$ cat config.mk
export PLATFORM = ihp-sg13g2
export DESIGN_NAME = rlgl_game_ctrl
export DESIGN_NICKNAME = d
export VERILOG_FILES = /design/src/rtl/rlgl_game_ctrl.sv
export SDC_FILE = /design/constraint.sdc
export NUM_CORES = 1
export LEC_CHECK = 0
export BUFFER_PORTS_ARGS = -buffer_cell sg13g2_buf_2
export CAP_MARGIN = 20
export CORE_ASPECT_RATIO = 1.5
export CORE_MARGIN = 25
export CORE_UTILIZATION = 55
export DETAILED_ROUTE_END_ITERATION = 8
export GPL_TIMING_DRIVEN = 0
export PLACE_DENSITY = 0.77
export SLEW_MARGIN = 0
export SYNTH_ARGS = -nofsm -noshare
export SYNTH_HDL_FRONTEND = slang
export SYNTH_SLANG_ARGS = --single-unit
$ cat constraint.sdc
create_clock -name clk -period 1.5 [get_ports clk]
set_input_delay 0.225 -clock clk [delete_from_list [all_inputs] [get_ports clk]]
set_output_delay 0.225 -clock clk [all_outputs]
set_load 0.02 [all_outputs]
$ cat src/rtl/rlgl_game_ctrl.sv
// Red-Light-Green-Light referee: synchronizes lights and buttons, counts steps, decides WIN/LOSE.
// Optional red-phase limit per game is built when RLGL_TIMEOUT_EN is defined.
module rlgl_game_ctrl #(
   parameter int GOAL_STEPS     = 16,
   parameter int POS_W          = 5,
   parameter int GRACE_CYCLES   = 25_000_000,
   parameter int GRACE_W        = 26,
   parameter int MAX_RED_PHASES = 20
) (
   input  logic             clk,
   input  logic             rst,
   input  logic             red,
   input  logic             green,
   input  logic             move,
   input  logic             start,
   output logic [1:0]       state,
   output logic [POS_W-1:0] position,
   output logic             playing,
   output logic             win,
   output logic             lose,
   output logic             timeout
);

   localparam logic [1:0] ST_IDLE = 2'b00;
   localparam logic [1:0] ST_PLAY = 2'b01;
   localparam logic [1:0] ST_WIN  = 2'b10;
   localparam logic [1:0] ST_LOSE = 2'b11;

   localparam int SIG_RED   = 0;
   localparam int SIG_GREEN = 1;
   localparam int SIG_MOVE  = 2;
   localparam int SIG_START = 3;

   if (GOAL_STEPS < 1 || GOAL_STEPS >= 2**POS_W || MAX_RED_PHASES < 1) begin : g_bad_param
      $error("rlgl_game_ctrl: parameter out of range");
   end

   logic [3:0] raw_in;
   logic [3:0] sync1_q, sync1_d, sync2_q, sync2_d, dly_q, dly_d;
   logic       red_rise_q, red_rise_d, step_q, step_d, start_rise_q, start_rise_d;
   logic [1:0]         state_q, state_d;
   logic [POS_W-1:0]   pos_q, pos_d;
   logic [GRACE_W-1:0] grace_q, grace_d;
   logic               is_red, grace;

   assign raw_in = {start, move, green, red};

   // dly_q is the level aligned with the registered edge pulses
   always_comb begin
      sync1_d      = raw_in;
      sync2_d      = sync1_q;
      dly_d        = sync2_q;
      red_rise_d   = sync2_q[SIG_RED]   & ~dly_q[SIG_RED];
      step_d       = sync2_q[SIG_MOVE]  & ~dly_q[SIG_MOVE];
      start_rise_d = sync2_q[SIG_START] & ~dly_q[SIG_START];
   end

   assign is_red = dly_q[SIG_RED] | (dly_q[SIG_RED] == dly_q[SIG_GREEN]);
   assign grace  = red_rise_q | (grace_q != '0);

`ifdef RLGL_TIMEOUT_EN
   localparam int PH_W = $clog2(MAX_RED_PHASES + 1);
   logic [PH_W-1:0] phase_q, phase_d;
   logic            timeout_q, timeout_d;
`endif

   always_comb begin
      state_d = state_q;
      pos_d   = pos_q;
      grace_d = grace_q;
      if (grace_q != '0) grace_d = grace_q - 1'b1;
      if (red_rise_q)    grace_d = GRACE_W'(GRACE_CYCLES);
`ifdef RLGL_TIMEOUT_EN
      phase_d   = phase_q;
      timeout_d = timeout_q;
`endif
      case (state_q)
         ST_PLAY: begin
`ifdef RLGL_TIMEOUT_EN
            if (red_rise_q) begin
               phase_d = phase_q + 1'b1;
               if (phase_d >= PH_W'(MAX_RED_PHASES)) begin
                  state_d   = ST_LOSE;
                  timeout_d = 1'b1;
               end
            end
`endif
            // step outcomes override a simultaneous phase-limit loss
            if (step_q) begin
               if (grace || !is_red) begin
                  pos_d = pos_q + 1'b1;
                  if (pos_d == POS_W'(GOAL_STEPS)) begin
                     state_d = ST_WIN;
`ifdef RLGL_TIMEOUT_EN
                     timeout_d = 1'b0;
`endif
                  end
               end else begin
                  state_d = ST_LOSE;
`ifdef RLGL_TIMEOUT_EN
                  timeout_d = 1'b0;
`endif
               end
            end
         end
         default: begin
            if (start_rise_q) begin
               state_d = ST_PLAY;
               pos_d   = '0;
               grace_d = '0;
`ifdef RLGL_TIMEOUT_EN
               phase_d   = '0;
               timeout_d = 1'b0;
`endif
            end
         end
      endcase
   end

   always_ff @(posedge clk) begin
      if (rst) begin
         sync1_q      <= '0;
         sync2_q      <= '0;
         dly_q        <= '0;
         red_rise_q   <= 1'b0;
         step_q       <= 1'b0;
         start_rise_q <= 1'b0;
         state_q      <= ST_IDLE;
         pos_q        <= '0;
         grace_q      <= '0;
`ifdef RLGL_TIMEOUT_EN
         phase_q      <= '0;
         timeout_q    <= 1'b0;
`endif
      end else begin
         sync1_q      <= sync1_d;
         sync2_q      <= sync2_d;
         dly_q        <= dly_d;
         red_rise_q   <= red_rise_d;
         step_q       <= step_d;
         start_rise_q <= start_rise_d;
         state_q      <= state_d;
         pos_q        <= pos_d;
         grace_q      <= grace_d;
`ifdef RLGL_TIMEOUT_EN
         phase_q      <= phase_d;
         timeout_q    <= timeout_d;
`endif
      end
   end

   assign state    = state_q;
   assign position = pos_q;
   assign playing  = (state_q == ST_PLAY);
   assign win      = (state_q == ST_WIN);
   assign lose     = (state_q == ST_LOSE);
`ifdef RLGL_TIMEOUT_EN
   assign timeout  = timeout_q;
`else
   assign timeout  = 1'b0;
`endif

endmodule

# Yosys cells after proc, flatten, opt, wreduce, memory -nomap -nowiden
# Index checks and enable logic that the tools add are counted.
[totals]
reg_bits = 48
input_bits = 6
output_inout_bits = 11
elab_cells = 46
[op_classes]
n_addsub = 2
eq_ne = 8
muxes = 13
n_bitwise = 8
n_reduce_logical = 6
[op_table]
columns = ["cell", "count"]
rows = [
  ["26-bit two-way mux", 4],
  ["26-bit nonzero test", 1],
  ["26-bit by 1-bit subtractor with 26-bit output, second input constant", 1],
  ["5-bit two-way mux", 4],
  ["2-bit two-way mux", 5],
  ["3-bit AND reduction", 2],
  ["5-bit by 1-bit adder with 5-bit output, second input constant", 1],
  ["5-bit == test, second input constant", 1],
  ["2-bit == test, second input constant", 2],
  ["2-bit by 1-bit != test with 1-bit output, second input constant", 2],
  ["1-bit bitwise AND", 3],
  ["3-bit by 2-bit != test with 1-bit output, second input constant", 1],
  ["1-bit inverter", 3],
  ["2-bit by 1-bit == test with 1-bit output, second input constant", 1],
  ["1-bit bitwise OR", 2],
  ["2-bit nonzero test", 1],
  ["1-bit == test", 1],
  ["1-bit zero test", 1],
  ["1-bit logical OR", 1],
]

# Depth between registers and ports, before layout
# Gate-level depths: netlist of run 1.
[depth]
ltp_word = 7
mapped_depth = 8
mapped_depth_nobuf = 5

# Worst setup path after synthesis of run 1
# No wires, ideal clock.
[synth_timing]
kind = "register to register"
start = "register state_q[0], in the netlist state[0]"
end = "register state_q[0], in the netlist state[0]"
setup_ns = 0.121
arrival_time_ns = 1.174
required_ns = 1.379
setup_slack_ns = 0.205
stages_incl_launch_ff = 6
path_buffers = 0
period_less_slack_ns = 1.295
path_cell_list = "dfrbpq_1 > nor2b_1 > nand2_1 > nor4_2 > nand3b_1 > nor2b_1"
[synth_between]
elab_chain_cells = 3
word_cells_on_any_way = 6
classes_between = "3 x eq/ne; 1 x mux; 2 x reduce/logical"
[synth_rtl]
columns = ["item", "line_no", "rtl"]
rows = [
  ["start: declaration", "41", "logic [1:0] state_q, state_d;"],
  ["start signal: assignment", "142", "state_q <= state_d;"],
  ["2-bit by 1-bit == test with 1-bit output *", "--", ""],
  ["via playing", "18", "output logic playing,"],
  ["3-bit by 2-bit != test with 1-bit output (no source line) (tied with other cells)", "--", ""],
  ["3-bit AND reduction (no source line)", "--", ""],
]
# Mark *: on every way through the listed nets, which the timed path passes. The rest lies on a longest branch.
# A chain may end at the register's enable or synchronous reset.

# Final worst setup path of run 1
[layout_timing]
start = "register grace_q[12]"
end = "register grace_q[14]"
[layout_between]
elab_chain_cells = 5
word_cells_on_any_way = 6
classes_between = "1 x add/sub; 4 x mux; 1 x reduce/logical"
[layout_rtl]
columns = ["item", "line_no", "rtl"]
rows = [
  ["start: declaration", "43", "logic [GRACE_W-1:0] grace_q, grace_d;"],
  ["start signal: assignment", "144", "grace_q <= grace_d;"],
  ["26-bit by 1-bit subtractor with 26-bit output or 26-bit nonzero test (tied branches)", "71", "if (grace_q != '0) grace_d = grace_q - 1'b1;"],
  ["26-bit two-way mux *", "71", ""],
  ["26-bit two-way mux *", "72", "if (red_rise_q) grace_d = GRACE_W'(GRACE_CYCLES);"],
  ["26-bit two-way mux", "107", "if (start_rise_q) begin"],
  ["26-bit two-way mux *", "77", "case (state_q)"],
]
# Every way passes the cells marked *; elsewhere a longest branch is shown, timed or not.

==> impl_results.md, run 1 <==
- Outcome: complete, no violations
- Cell breakdown of the critical path: nor4_2 > nand3b_1 > buf_4 > or2_1 > buf_4 > o21ai_1 > buf_2 > buf_2 > a21oi_1
- Wire length of the first global-routing pass: about 9.5 mm
- Placed Area: between 4000 and 5000 µm²
- Residual antenna-violating net count after detailed routing: 0
- Clock edge transition at the registers on the reported setup and hold paths: roughly 50 ps
- Max H-tree Level: 3
- FF-to-FF setup slack: 80 ps
- Cell Pwr Density: a little over 800 nW/µm²
- Leakage power figure: ~160 nW
- Effective utilization at floorplan: about 57%
- Sw Share: 25.8%
- Worst setup margin: 77.4 ps
- Number of antenna violations at the first check in global routing: 0
- Clock root cell: buf_4
- Total count of hold-check failures in the final report: 0
- N_taps: 0
- Top cells by area in the synthesized netlist: dfrbpq_1 (59%), a21oi_1 (6.4%), nor2b_1 (4.8%)
- Final design instance area without fill: between 4000 and 5000 µm²
- Flops & latches, synth: 48
- Relative max-transition margin: 91.3%
- Post-detailed-route wirelength per cell: around 20 µm
- Upper clock frequency limit: 703 MHz
- Combined global-route utilization of all metal layers: about 4.7%
- Routed vias: between 1,500 and 2,000
- Area Growth Syn to Fin: 19.1%
- Site Rows: 27
- Filler cell count: roughly 360
- IR Drop Worst-Case VDD: around 3.7 mV
- Worst setup path category: reg -> reg
- CP max FO: 8
- Number of endpoints failing setup at the final stage: 0
- Maximum number of pins on one net before global-route repair: 9
- Clock Skew: around 5.7 ps
- Clock tree sinks: 48
- Number of remaining DRC errors: 0
- Period Utilization, post-route: 94.8%
- Worst-skew pair later-pin latency: 230 ps
- Fraction of the yosys area taken by sequential cells: 59.4%
- Die Footprint: about 18,000 µm²
- Final weighted congestion in routability-driven placement: between 0.4 and 0.5
- Number of iterations in the first detailed-routing pass: 4
- Crit path required time: roughly 1600 ps
- Chip height: ~150 µm
- Dpl hpwl: around 4.3 mm
- Data arrival at the endpoint of the critical path: 1530 ps
- Max-fanout violation count: 0
- Power Internal: 2.88 mW
- CTS Buf Count: 9
- Area share of the leading cell type in the synthesized netlist: between 50% and 60%
- Relative contribution of combinational cells to total power: approximately 30%
- Share of post-route cells with drive strength above 1: 13.2%
- Cell with the most instances after synthesis: dfrbpq_1
- Syn Std Cell Area: around 4000 µm²
- Die extent in x: ~120 µm
- Final critical-path required period: 1420 ps
- Synth cell count leaders: dfrbpq_1 (48), a21oi_1 (28), nor2b_1 (21), nor2_1 (16), o21ai_1 (16)
- Post-DR vias/cell: ~5.4
- Initial detailed-routing violation count: about 110
- Number of global-route vias before repair: around 1,600
- Total routed wirelength: about 5.8 mm
- Transition at the pin with the smallest max-transition slack: between 200 and 250 ps
- Register share of total power: about 59%
- Crit path max-delay cell type: nor4_2
- Number of instances in the placed design: 279
- Max-capacitance violation count: 0
- Port buffer count: 15
- Element type at the critical path end: register
- Net total in the final layout: between 300 and 400
- Utilization of the core after routing: just under 70%
- Remaining Overflow, GRT: 0
- Final non-filler cell total: 296
- Clock tree from TritonCTS: done
- Clock Power Share: 12.1%
- Main synth FF type: dfrbpq_1
- Type of origin of the critical path: register
- Cells after synthesis: 210
- Number of library cell types mapped by synthesis: 25
- Place WS: -126 ps
- Fin. max-slew vios: 0
- Most area-hungry cell type in the Yosys netlist: dfrbpq_1
- Maximum cell stage delay along the critical path: ~220 ps
- Diodes inserted: 0
- Total of warnings raised by yosys: 1
- Mean instance size in the synthesized netlist: 18.9 µm²
- Net load switching power: roughly 1.0 mW
- Setup TNS: 0 ps
- Core ar.: between 7000 and 8000 µm²
- Maximum clock path buffer count: 2
- Number of top-level design ports: 17
- Worst min-delay path category: in -> reg
## flip-flops by register name (all words and copies together), names as in the netlist
register	flops
start_rise_q	1
sync1_q	4
dly_d	4
step_q	1
state	2
position	5
dly_q	4
grace_q	26
red_rise_q	1
## layout make-up
type / instances / area, µm² / share of cell area (%)
Multi-Input combinational cell: 146 / 1500 / 31.8
Sequential cell: 48 / 2350 / 49.9
Buffer: 9 / 90.7 / 1.92
Tie cell: 49 / 356 / 7.54
Timing Repair Buffer: 30 / 256 / 5.43
Clock buffer: 9 / 131 / 2.77
Inverter: 5 / 27.2 / 0.577
## per-layer routing
layer,GRT usage (%),vias to the layer above,routed length (µm)
Metal2,13.8,677,3700
Metal5,0,-,0
Metal4,0,0,90
Metal3,5.93,21,1970
Metal1,-,890,-
## placed cells by master, fill, tap and decap left out
cell / n
tielo: 1
a21oi_1: 28
o21ai_1: 16
xnor2_1: 8
mux2_1: 1
buf_4: 13
buf_2: 19
nor3_2: 2
nand2_1: 6
nor4_2: 4
nand2b_1: 3
nand3_1: 4
nor2b_1: 21
xor2_1: 7
buf_1: 16
nor4_1: 5
or4_1: 4
or2_1: 3
nor3_1: 7
inv_1: 5
or3_1: 4
tiehi: 48
dfrbpq_2: 1
nand3b_1: 4
and2_1: 3
dfrbpq_1: 47
nor2_1: 16
## critical path: cells and delay by family, from the launching register on
family / cells / cell delay, ps
simple gates: 3 / 470
buf+inv: 4 / 450
flops: 1 / 210
compound gates: 2 / 160
## cells by family (layout without fill, tap and decap cells)
family / count (synthesis) / after routing / share of synthesized area [%]
other: 2 / 49 / 0.367
buffers and inverters: 14 / 53 / 2.98
and+or+nand+nor: 86 / 86 / 21.2
xor gates and xnor gates: 15 / 15 / 5.50
DFF: 48 / 48 / 59.4
AOI/OAI and AO/OA: 44 / 44 / 10.1
muxes: 1 / 1 / 0.458
## worst paths after layout
check | cells past startpoint | endpoint | start
worst max-delay path | 9 | grace_q[14] | grace_q[12]
worst max register to register | 9 | grace_q[14] | grace_q[12]
worst min-delay path | 2 | sync1_q[1] | green
worst min register to register | 1 | step_q | dly_q[2]
## what timing repair did
| item | in CTS | in global routing |
|---|---|---|
| endpoints found under the setup margin | 16 | 19 |
| setup buffers | 1 | 7 |
| gates resized for setup | 1 | 7 |
| pin swaps | 2 | 3 |
| hold buffers | 0 | 0 |
## through the flow
step                hold WS (ps)  power [mW]
finish                       146        3.88
global route                 110        4.10
CTS                          131        3.77
detailed placement           225        3.29
global placement             218        3.23
floorplan                    214        3.06
## power groups by stage
stage | registers [mW] | logic [mW] | clock network, mW
after floorplan | 2.25 | 0.807 | 0
after global placement | 2.28 | 0.953 | 0
after detailed placement | 2.29 | 0.997 | 0
after CTS | 2.27 | 1.01 | 0.489
after global routing | 2.30 | 1.26 | 0.539
final | 2.28 | 1.14 | 0.471
Note: power is estimated with default switching activity, not from simulation.
==> inputs of run 2 (changes only) <==
--- a/config.mk
+++ b/config.mk
@@ -5,6 +5,7 @@
 export SDC_FILE = /design/constraint.sdc
 export NUM_CORES = 1
 export LEC_CHECK = 0
+export ABC_AREA = 1
 export BUFFER_PORTS_ARGS = -buffer_cell sg13g2_buf_2
 export CAP_MARGIN = 20
 export CORE_ASPECT_RATIO = 1.5
==> run 2 against run 1 <==
The flow now finishes with violations (setup timing). Final area up 11%. Core utilization rose by 11 points. Synthesized cell count is 16% higher. Highest routed layer unchanged. Combinational power up 17%. Sequential share of layout area decreased by 4.8 points. Via count rose by 12%. Total power up 6.2%. Worst hold slack better by 4.4 ps. Register-to-register slack lost 370 ps. Critical endpoint is now state[0]. Sequential cell count is the same. Critical path type unchanged. Clock skew up 1.6 ps.
==> impl_results.md, run 2 <==
- CTS Buf Count: 9 (unchanged)
- N_taps: 0 (unchanged)
- Worst-skew pair later-pin latency: 230 ps (about the same)
- Type of origin of the critical path: register
- Maximum clock path buffer count: 2 (unchanged)
- Fraction of the yosys area taken by sequential cells: 59.9% (+0.47 points)
- Worst min-delay path category: in -> reg
- Post-detailed-route wirelength per cell: 18.5 µm (-4.8%)
- Element type at the critical path end: register
- Place WS: -776 ps (-650 ps)
- Site Rows: 26 (-3.7%)
- Worst setup path category: reg -> reg
- Number of antenna violations at the first check in global routing: 0 (unchanged)
- Area Growth Syn to Fin: 32.8%
- Max-capacitance violation count: 0 (unchanged)
- Diodes inserted: 0 (unchanged)
- Fin. max-slew vios: 0 (unchanged)
- Wire length on Metal2: 4.13 mm (+12%)
- Maximum number of pins on one net before global-route repair: 9 (unchanged)
- Number of global-route vias before repair: 1,818 (+14%)
- Clock root cell: buf_4
- Residual antenna-violating net count after detailed routing: 0 (unchanged)
- Most flop-heavy register: grace_q
- Initial detailed-routing violation count: 103 (-5.5%)
- Detail Route Metal3 WL: 2.28 mm (+16%)
- Filler cell count: 295 (-17%)
- Clock Skew: 7.32 ps (+1.61 ps)
- Post-cts hold buffer count: 0 (unchanged)
- Top routing layer used: Metal4
- Highest-count cells in the layout ignoring fill and taps: tiehi (48), dfrbpq_1 (46), buf_1 (38)
- Minimum hold slack: 150 ps (+4.40 ps)
- Clock tree sinks: 48 (unchanged)
- Wire length of the first global-routing pass: 10.9 mm (+14%)
- Syn Std Cell Area: 3930 µm² (-0.78%)
- Area share of the leading cell type in the synthesized netlist: 59.9% (+0.47 points)
- Leakage power figure: 123 nW (-24%)
- Synth cell count leaders: dfrbpq_1 (48), nor2_1 (39), inv_1 (33), nand2_1 (31), a21oi_1 (30)
- Most common library cell in the layout ignoring fill and taps: tiehi
- Main synth FF type: dfrbpq_1
- Total count of hold-check failures in the final report: 0 (unchanged)
- Die Footprint: 18,300 µm² (-0.49%)
- Worst setup margin: -290 ps (-367 ps)
- Clock edge transition at the registers on the reported setup and hold paths: 50 ps (about the same)
- RSZ-0062 raised after global routing: true
- Total Power: 4.13 mW (+6.2%)
- Routed vias: 1,786 (+12%)
- Flops & latches, synth: 48 (unchanged)
- Number of remaining DRC errors: 0 (unchanged)
- Relative max-transition margin: 89.6% (-1.7 points)
- Number of endpoints failing setup at the final stage: 32 (+32)
- Top cells by area in the synthesized netlist: dfrbpq_1 (60%), nor2_1 (7.2%), a21oi_1 (6.9%)
- Effective utilization at floorplan: 58.6% (+2.1 points)
- Mean instance size in the synthesized netlist: 16.2 µm² (-14%)
- Chip height: 154 µm (-0.26%)
- Number of top-level design ports: 17 (unchanged)
- Data arrival at the endpoint of the critical path: 1900 ps (+370 ps)
- Failing checks: setup timing
- Metal4 wire length: 246 µm (+170%)
- CP max FO: 2 (-6)
- Period Utilization, post-route: 119% (+24 points)
- Most area-hungry cell type in the Yosys netlist: dfrbpq_1
- Dpl hpwl: 4.31 mm (-0.46%)
- Max-fanout violation count: 0 (unchanged)
- Transition at the pin with the smallest max-transition slack: 261 ps (+42.6 ps)
- Clock tree from TritonCTS: done
- Final weighted congestion in routability-driven placement: 0.456 (+0.71%)
- Max H-tree Level: 3 (unchanged)
- Final critical-path required period: 1790 ps (+367 ps)
- Combined global-route utilization of all metal layers: 5.36% (+0.65 points)
- Crit path required time: 1610 ps (about the same)
- Number of iterations in the first detailed-routing pass: 4 (unchanged)
- IR Drop Worst-Case VDD: 7.45 mV (+100%)
- Total of warnings raised by yosys: 1 (unchanged)
- Cell Pwr Density: 791 nW/µm² (-4.1%)
- Number of library cell types mapped by synthesis: 23 (-8.0%)
- Total routed wirelength: 6.65 mm (+16%)
- Post-DR vias/cell: 4.97 (-7.3%)
- Remaining Overflow, GRT: 0 (unchanged)
- Share of post-route cells with drive strength above 1: 23.7% (+11 points)
- Outcome: complete, but fails checks
- Flip-flop count of the largest register after layout: 26 (unchanged)
- Cells after synthesis: 243 (+16%)
- Upper clock frequency limit: 559 MHz (-21%)
- Net total in the final layout: 360 (+18%)
- Core ar.: 6700 µm² (-4.4%)
- Port buffer count: 15 (unchanged)
- Die extent in x: 119 µm (-0.23%)
- Cell with the most instances after synthesis: dfrbpq_1
## run 2: logic make-up (layout without fill, tap and decap cells)
logic type      Yosys count  count (layout)  share of synthesized area (%)
compound gates           37              37                           8.64
other cells               2              49                          0.370
buf+inv                  40             109                           5.96
simple gates            112             112                           23.7
flops                    48              48                           59.9
xor+xnor                  4               4                           1.48
## run 2: area by class of cell
cell class | instances | area [µm²] | share of cell area [%]
buffer | 6 | 76.2 | 1.46
clock buffer | 16 | 181 | 3.48
inverter | 34 | 192 | 3.69
multi-input combinational | 153 | 1490 | 28.5
sequential | 48 | 2360 | 45.1
tie | 49 | 356 | 6.82
timing repair buffer | 53 | 568 | 10.9
## run 2: critical path: stages (launching register included)
cell and delay, ps:
dfrbpq_2 200, nor2_2 80, nand4_1 110, buf_4 110
nor3_2 90, nand4_1 170, nor3_2 120, nand3_1 160
nor3_2 120, nand3_1 160, buf_1 120, nand3_1 70
nand2_2 80, nand2_2 40, a21oi_2 50
## run 2: final timing paths
check,startpoint,endpoint,slack (ps),depth (start not counted)
max reg2reg,grace_q[1],state[0],-290,14
min,red,sync1_q[0],150,2
min reg2reg,dly_q[3],start_rise_q,240,1
max,grace_q[1],state[0],-290,14
## run 2: what timing repair did
item                                   CTS  global route
endpoints found under the hold margin    0             0
resized for setup                       20            26
setup buffers                           31            10
pin swaps                               10            14
setup endpoints to repair               33            33
## run 2: where the power goes
group | switching, mW | internal, mW
clock network | 0.274 | 0.273
registers | 0.116 | 2.13
logic | 0.718 | 0.611
total | 1.11 | 3.02
## run 2: metal layers
layer   vias up  track usage, %
Metal1      985               -
Metal2      762            15.5
Metal3       39            6.81
Metal4        0           0.102
Metal5        -               0
## run 2: metrics by stage
stage | cells | setup TNS (ps) | utilization (%) | area [µm²]
finish | 359 | -7410 | 77.9 | 5220
CTS | 357 | -7800 | 75.8 | 5080
floorplan | 290 | -4350 | - | 4370
global route | 359 | -13560 | 77.9 | 5220
detailed placement | 310 | -20820 | 67.8 | 4540
global placement | 305 | -16200 | 67.2 | 4500
==> inputs of run 3 (changes only) <==
--- a/config.mk
+++ b/config.mk
@@ -8,12 +8,12 @@
 export ABC_AREA = 1
 export BUFFER_PORTS_ARGS = -buffer_cell sg13g2_buf_2
 export CAP_MARGIN = 20
-export CORE_ASPECT_RATIO = 1.5
 export CORE_MARGIN = 25
 export CORE_UTILIZATION = 55
 export DETAILED_ROUTE_END_ITERATION = 8
 export GPL_TIMING_DRIVEN = 0
 export PLACE_DENSITY = 0.77
+export SKIP_LAST_GASP = 1
 export SLEW_MARGIN = 0
 export SYNTH_ARGS = -nofsm -noshare
 export SYNTH_HDL_FRONTEND = slang
==> run 3 against run 2 <==
The flow still finishes with violations (setup timing). Routed wire length up 5.1%. Core utilization up 1.9 points. Worst hold slack worse by 5.5 ps. Die area down 0.96%. Largest cell class unchanged.
==> impl_results.md, run 3 (synthesized netlist as in run 2, its figures left out) <==
- Type of origin of the critical path: register
- Filler cell count: 249 (-16%)
- Maximum number of pins on one net before global-route repair: 9 (unchanged)
- Period Utilization, post-route: 118% (-1.6 points)
- Initial detailed-routing violation count: 118 (+15%)
- Maximum cell stage delay along the critical path: 200 ps (about the same)
- Upper clock frequency limit: 566 MHz (+1.4%)
- Combined area of the multi-input logic cells: 1510 µm² (+1.6%)
- Number of antenna violations at the first check in global routing: 0 (unchanged)
- Worst-skew pair later-pin latency: 230 ps (about the same)
- Area Growth Syn to Fin: 35.5%
- Outcome: complete, but fails checks
- Post-detailed-route wirelength per cell: 18.8 µm (+1.7%)
- Maximum clock path buffer count: 2 (unchanged)
- Share of post-route cells with drive strength above 1: 24.8% (+1.1 points)
- Most common library cell in the layout ignoring fill and taps: buf_1
- Crit path max-delay cell type: dfrbpq_2
- Routed vias: 1,846 (+3.4%)
- N_taps: 0 (unchanged)
- Wire length of the first global-routing pass: 11.4 mm (+4.4%)
- Start point of the critical path: grace_q[2]
- Worst setup margin: -266 ps (+23.9 ps)
- Register-to-Register Path Depth: 15 (+1)
- Cell breakdown of the critical path: inv_2 > nand4_1 > buf_1 > nor3_2 > nand4_1 > buf_2 > nor3_2 > nand3_1 > nor3_2 > buf_2 > buf_1 > a21o_1 > buf_8 > buf_16 > nor2b_1
- Max-fanout violation count: 0 (unchanged)
- FF/Latch Area: 2360 µm² (about the same)
- Leakage power figure: 122 nW (-1.1%)
- Number of iterations in the first detailed-routing pass: 4 (unchanged)
- Clock edge transition at the registers on the reported setup and hold paths: 50 ps (about the same)
- Endpoint of the most critical register-to-register path: grace_q[21]
- Clock Skew: 9.11 ps (+1.79 ps)
- Final critical-path required period: 1770 ps (-23.9 ps)
- Buf+Inv Stages, Crit Path: 7 (+5)
- Fin. max-slew vios: 0 (unchanged)
- Number of remaining DRC errors: 0 (unchanged)
- Data arrival at the endpoint of the critical path: 1890 ps (about the same)
- Cell Pwr Density: 801 nW/µm² (+1.3%)
- Total routed wirelength: 6.99 mm (+5.1%)
- Cell occurring most often along the worst timing path: nor3_2
- Die Footprint: 18,100 µm² (-0.96%)
- Dpl hpwl: 4.40 mm (+2.0%)
- Number of global-route vias before repair: 1,897 (+4.3%)
- Hold Crit Start: move
- Clock tree sinks: 48 (unchanged)
- Transition at the pin with the smallest max-transition slack: 210 ps (-50.7 ps)
- Clock root cell: buf_4
- Capture endpoint of the worst hold path: sync1_q[2]
- Max-capacitance violation count: 0 (unchanged)
- Failing checks: setup timing
- Remaining Overflow, GRT: 0 (unchanged)
- Max H-tree Level: 3 (unchanged)
- Highest-count cells in the layout ignoring fill and taps: buf_1 (49), tiehi (48), dfrbpq_1 (45)
- CP max FO: 8 (+6)
- Residual antenna-violating net count after detailed routing: 0 (unchanged)
- Reg2reg start: grace_q[2]
- Number of cells traversed by the worst hold path: 2 (unchanged)
- Worst min-delay path category: in -> reg
- Final weighted congestion in routability-driven placement: 0.460 (+0.77%)
- Effective utilization at floorplan: 58.9% (+0.27 points)
- Place WS: -758 ps (+18.3 ps)
- Net total in the final layout: 372 (+3.3%)
- Setup TNS: -6820 ps (+600 ps)
- Number of endpoints failing setup at the final stage: 32 (unchanged)
- Crit path required time: 1620 ps (about the same)
- Post-DR vias/cell: 4.98 (about the same)
- Diodes inserted: 0 (unchanged)
- FF-to-FF setup slack: -270 ps (+20 ps)
- Port buffer count: 15 (unchanged)
- Die extent in x: 135 µm (+13%)
- Worst setup path category: reg -> reg
- Relative max-transition margin: 91.6% (+2.0 points)
- Combined global-route utilization of all metal layers: 5.69% (+0.33 points)
- Category of cells accounting for the largest share of critical-path delay: simple AND/OR/NAND/NOR gates
- Minimum hold slack: 145 ps (-5.53 ps)
- Chip height: 135 µm (-12%)
- Clock tree from TritonCTS: done
- Total count of hold-check failures in the final report: 0 (unchanged)
- IR Drop Worst-Case VDD: 7.53 mV (+1.1%)
- Core ar.: 6670 µm² (-0.46%)
- Site Rows: 21 (-19%)
- CTS Buf Count: 9 (unchanged)
- Element type at the critical path end: register
- Number of top-level design ports: 17 (unchanged)
- Most flop-heavy register: grace_q
- Flip-flop count of the largest register after layout: 26 (unchanged)
- RSZ-0062 raised after global routing: true
[run 3: per-layer routing]
layer / GRT usage (%) / vias to the layer above / wire length, µm
Metal2: 16.5 / 793 / 4320
Metal1: - / 1013 / -
Metal5: 0 / - / 0
Metal3: 7.21 / 40 / 2460
Metal4: 0.128 / 0 / 208
[run 3: where the power goes]
group          total, mW  internal [mW]  switching (mW)
registers           2.26           2.14           0.121
logic               1.45          0.676           0.770
clock network      0.560          0.273           0.287
total               4.26           3.08            1.18
[run 3: worst max-delay path by stage]
stage                  endpoint  depth (start not counted)
global route           state[0]                         14
detailed placement  grace_q[21]                         11
CTS                    state[0]                         14
global placement    position[3]                         12
floorplan           position[3]                         12
finish              grace_q[21]                         15
[run 3: through the flow]
step                std cells  instance area [µm²]  util, %  power, mW
finish                    371                 5320     79.8       4.26
global route              371                 5320     79.8       4.52
CTS                       370                 5230     78.4       4.13
detailed placement        310                 4540     68.1       3.16
global placement          305                 4500     67.5       3.12
floorplan                 290                 4370        -       2.98
[run 3: cell type report]
class | count | share of cell area, %
Timing Repair Buffer | 65 | 12.1
Sequential cell | 48 | 44.3
Inverter | 34 | 3.68
Tie cell | 49 | 6.68
Clock buffer | 16 | 3.41
Multi-Input combinational cell | 153 | 28.4
Buffer | 6 | 1.43
[run 3: what timing repair did]
action | CTS | global route
setup endpoints to repair | 33 | 33
pin swaps | 11 | 15
setup buffers | 73 | 11
hold buffers | 0 | 0
resized for setup | 24 | 21
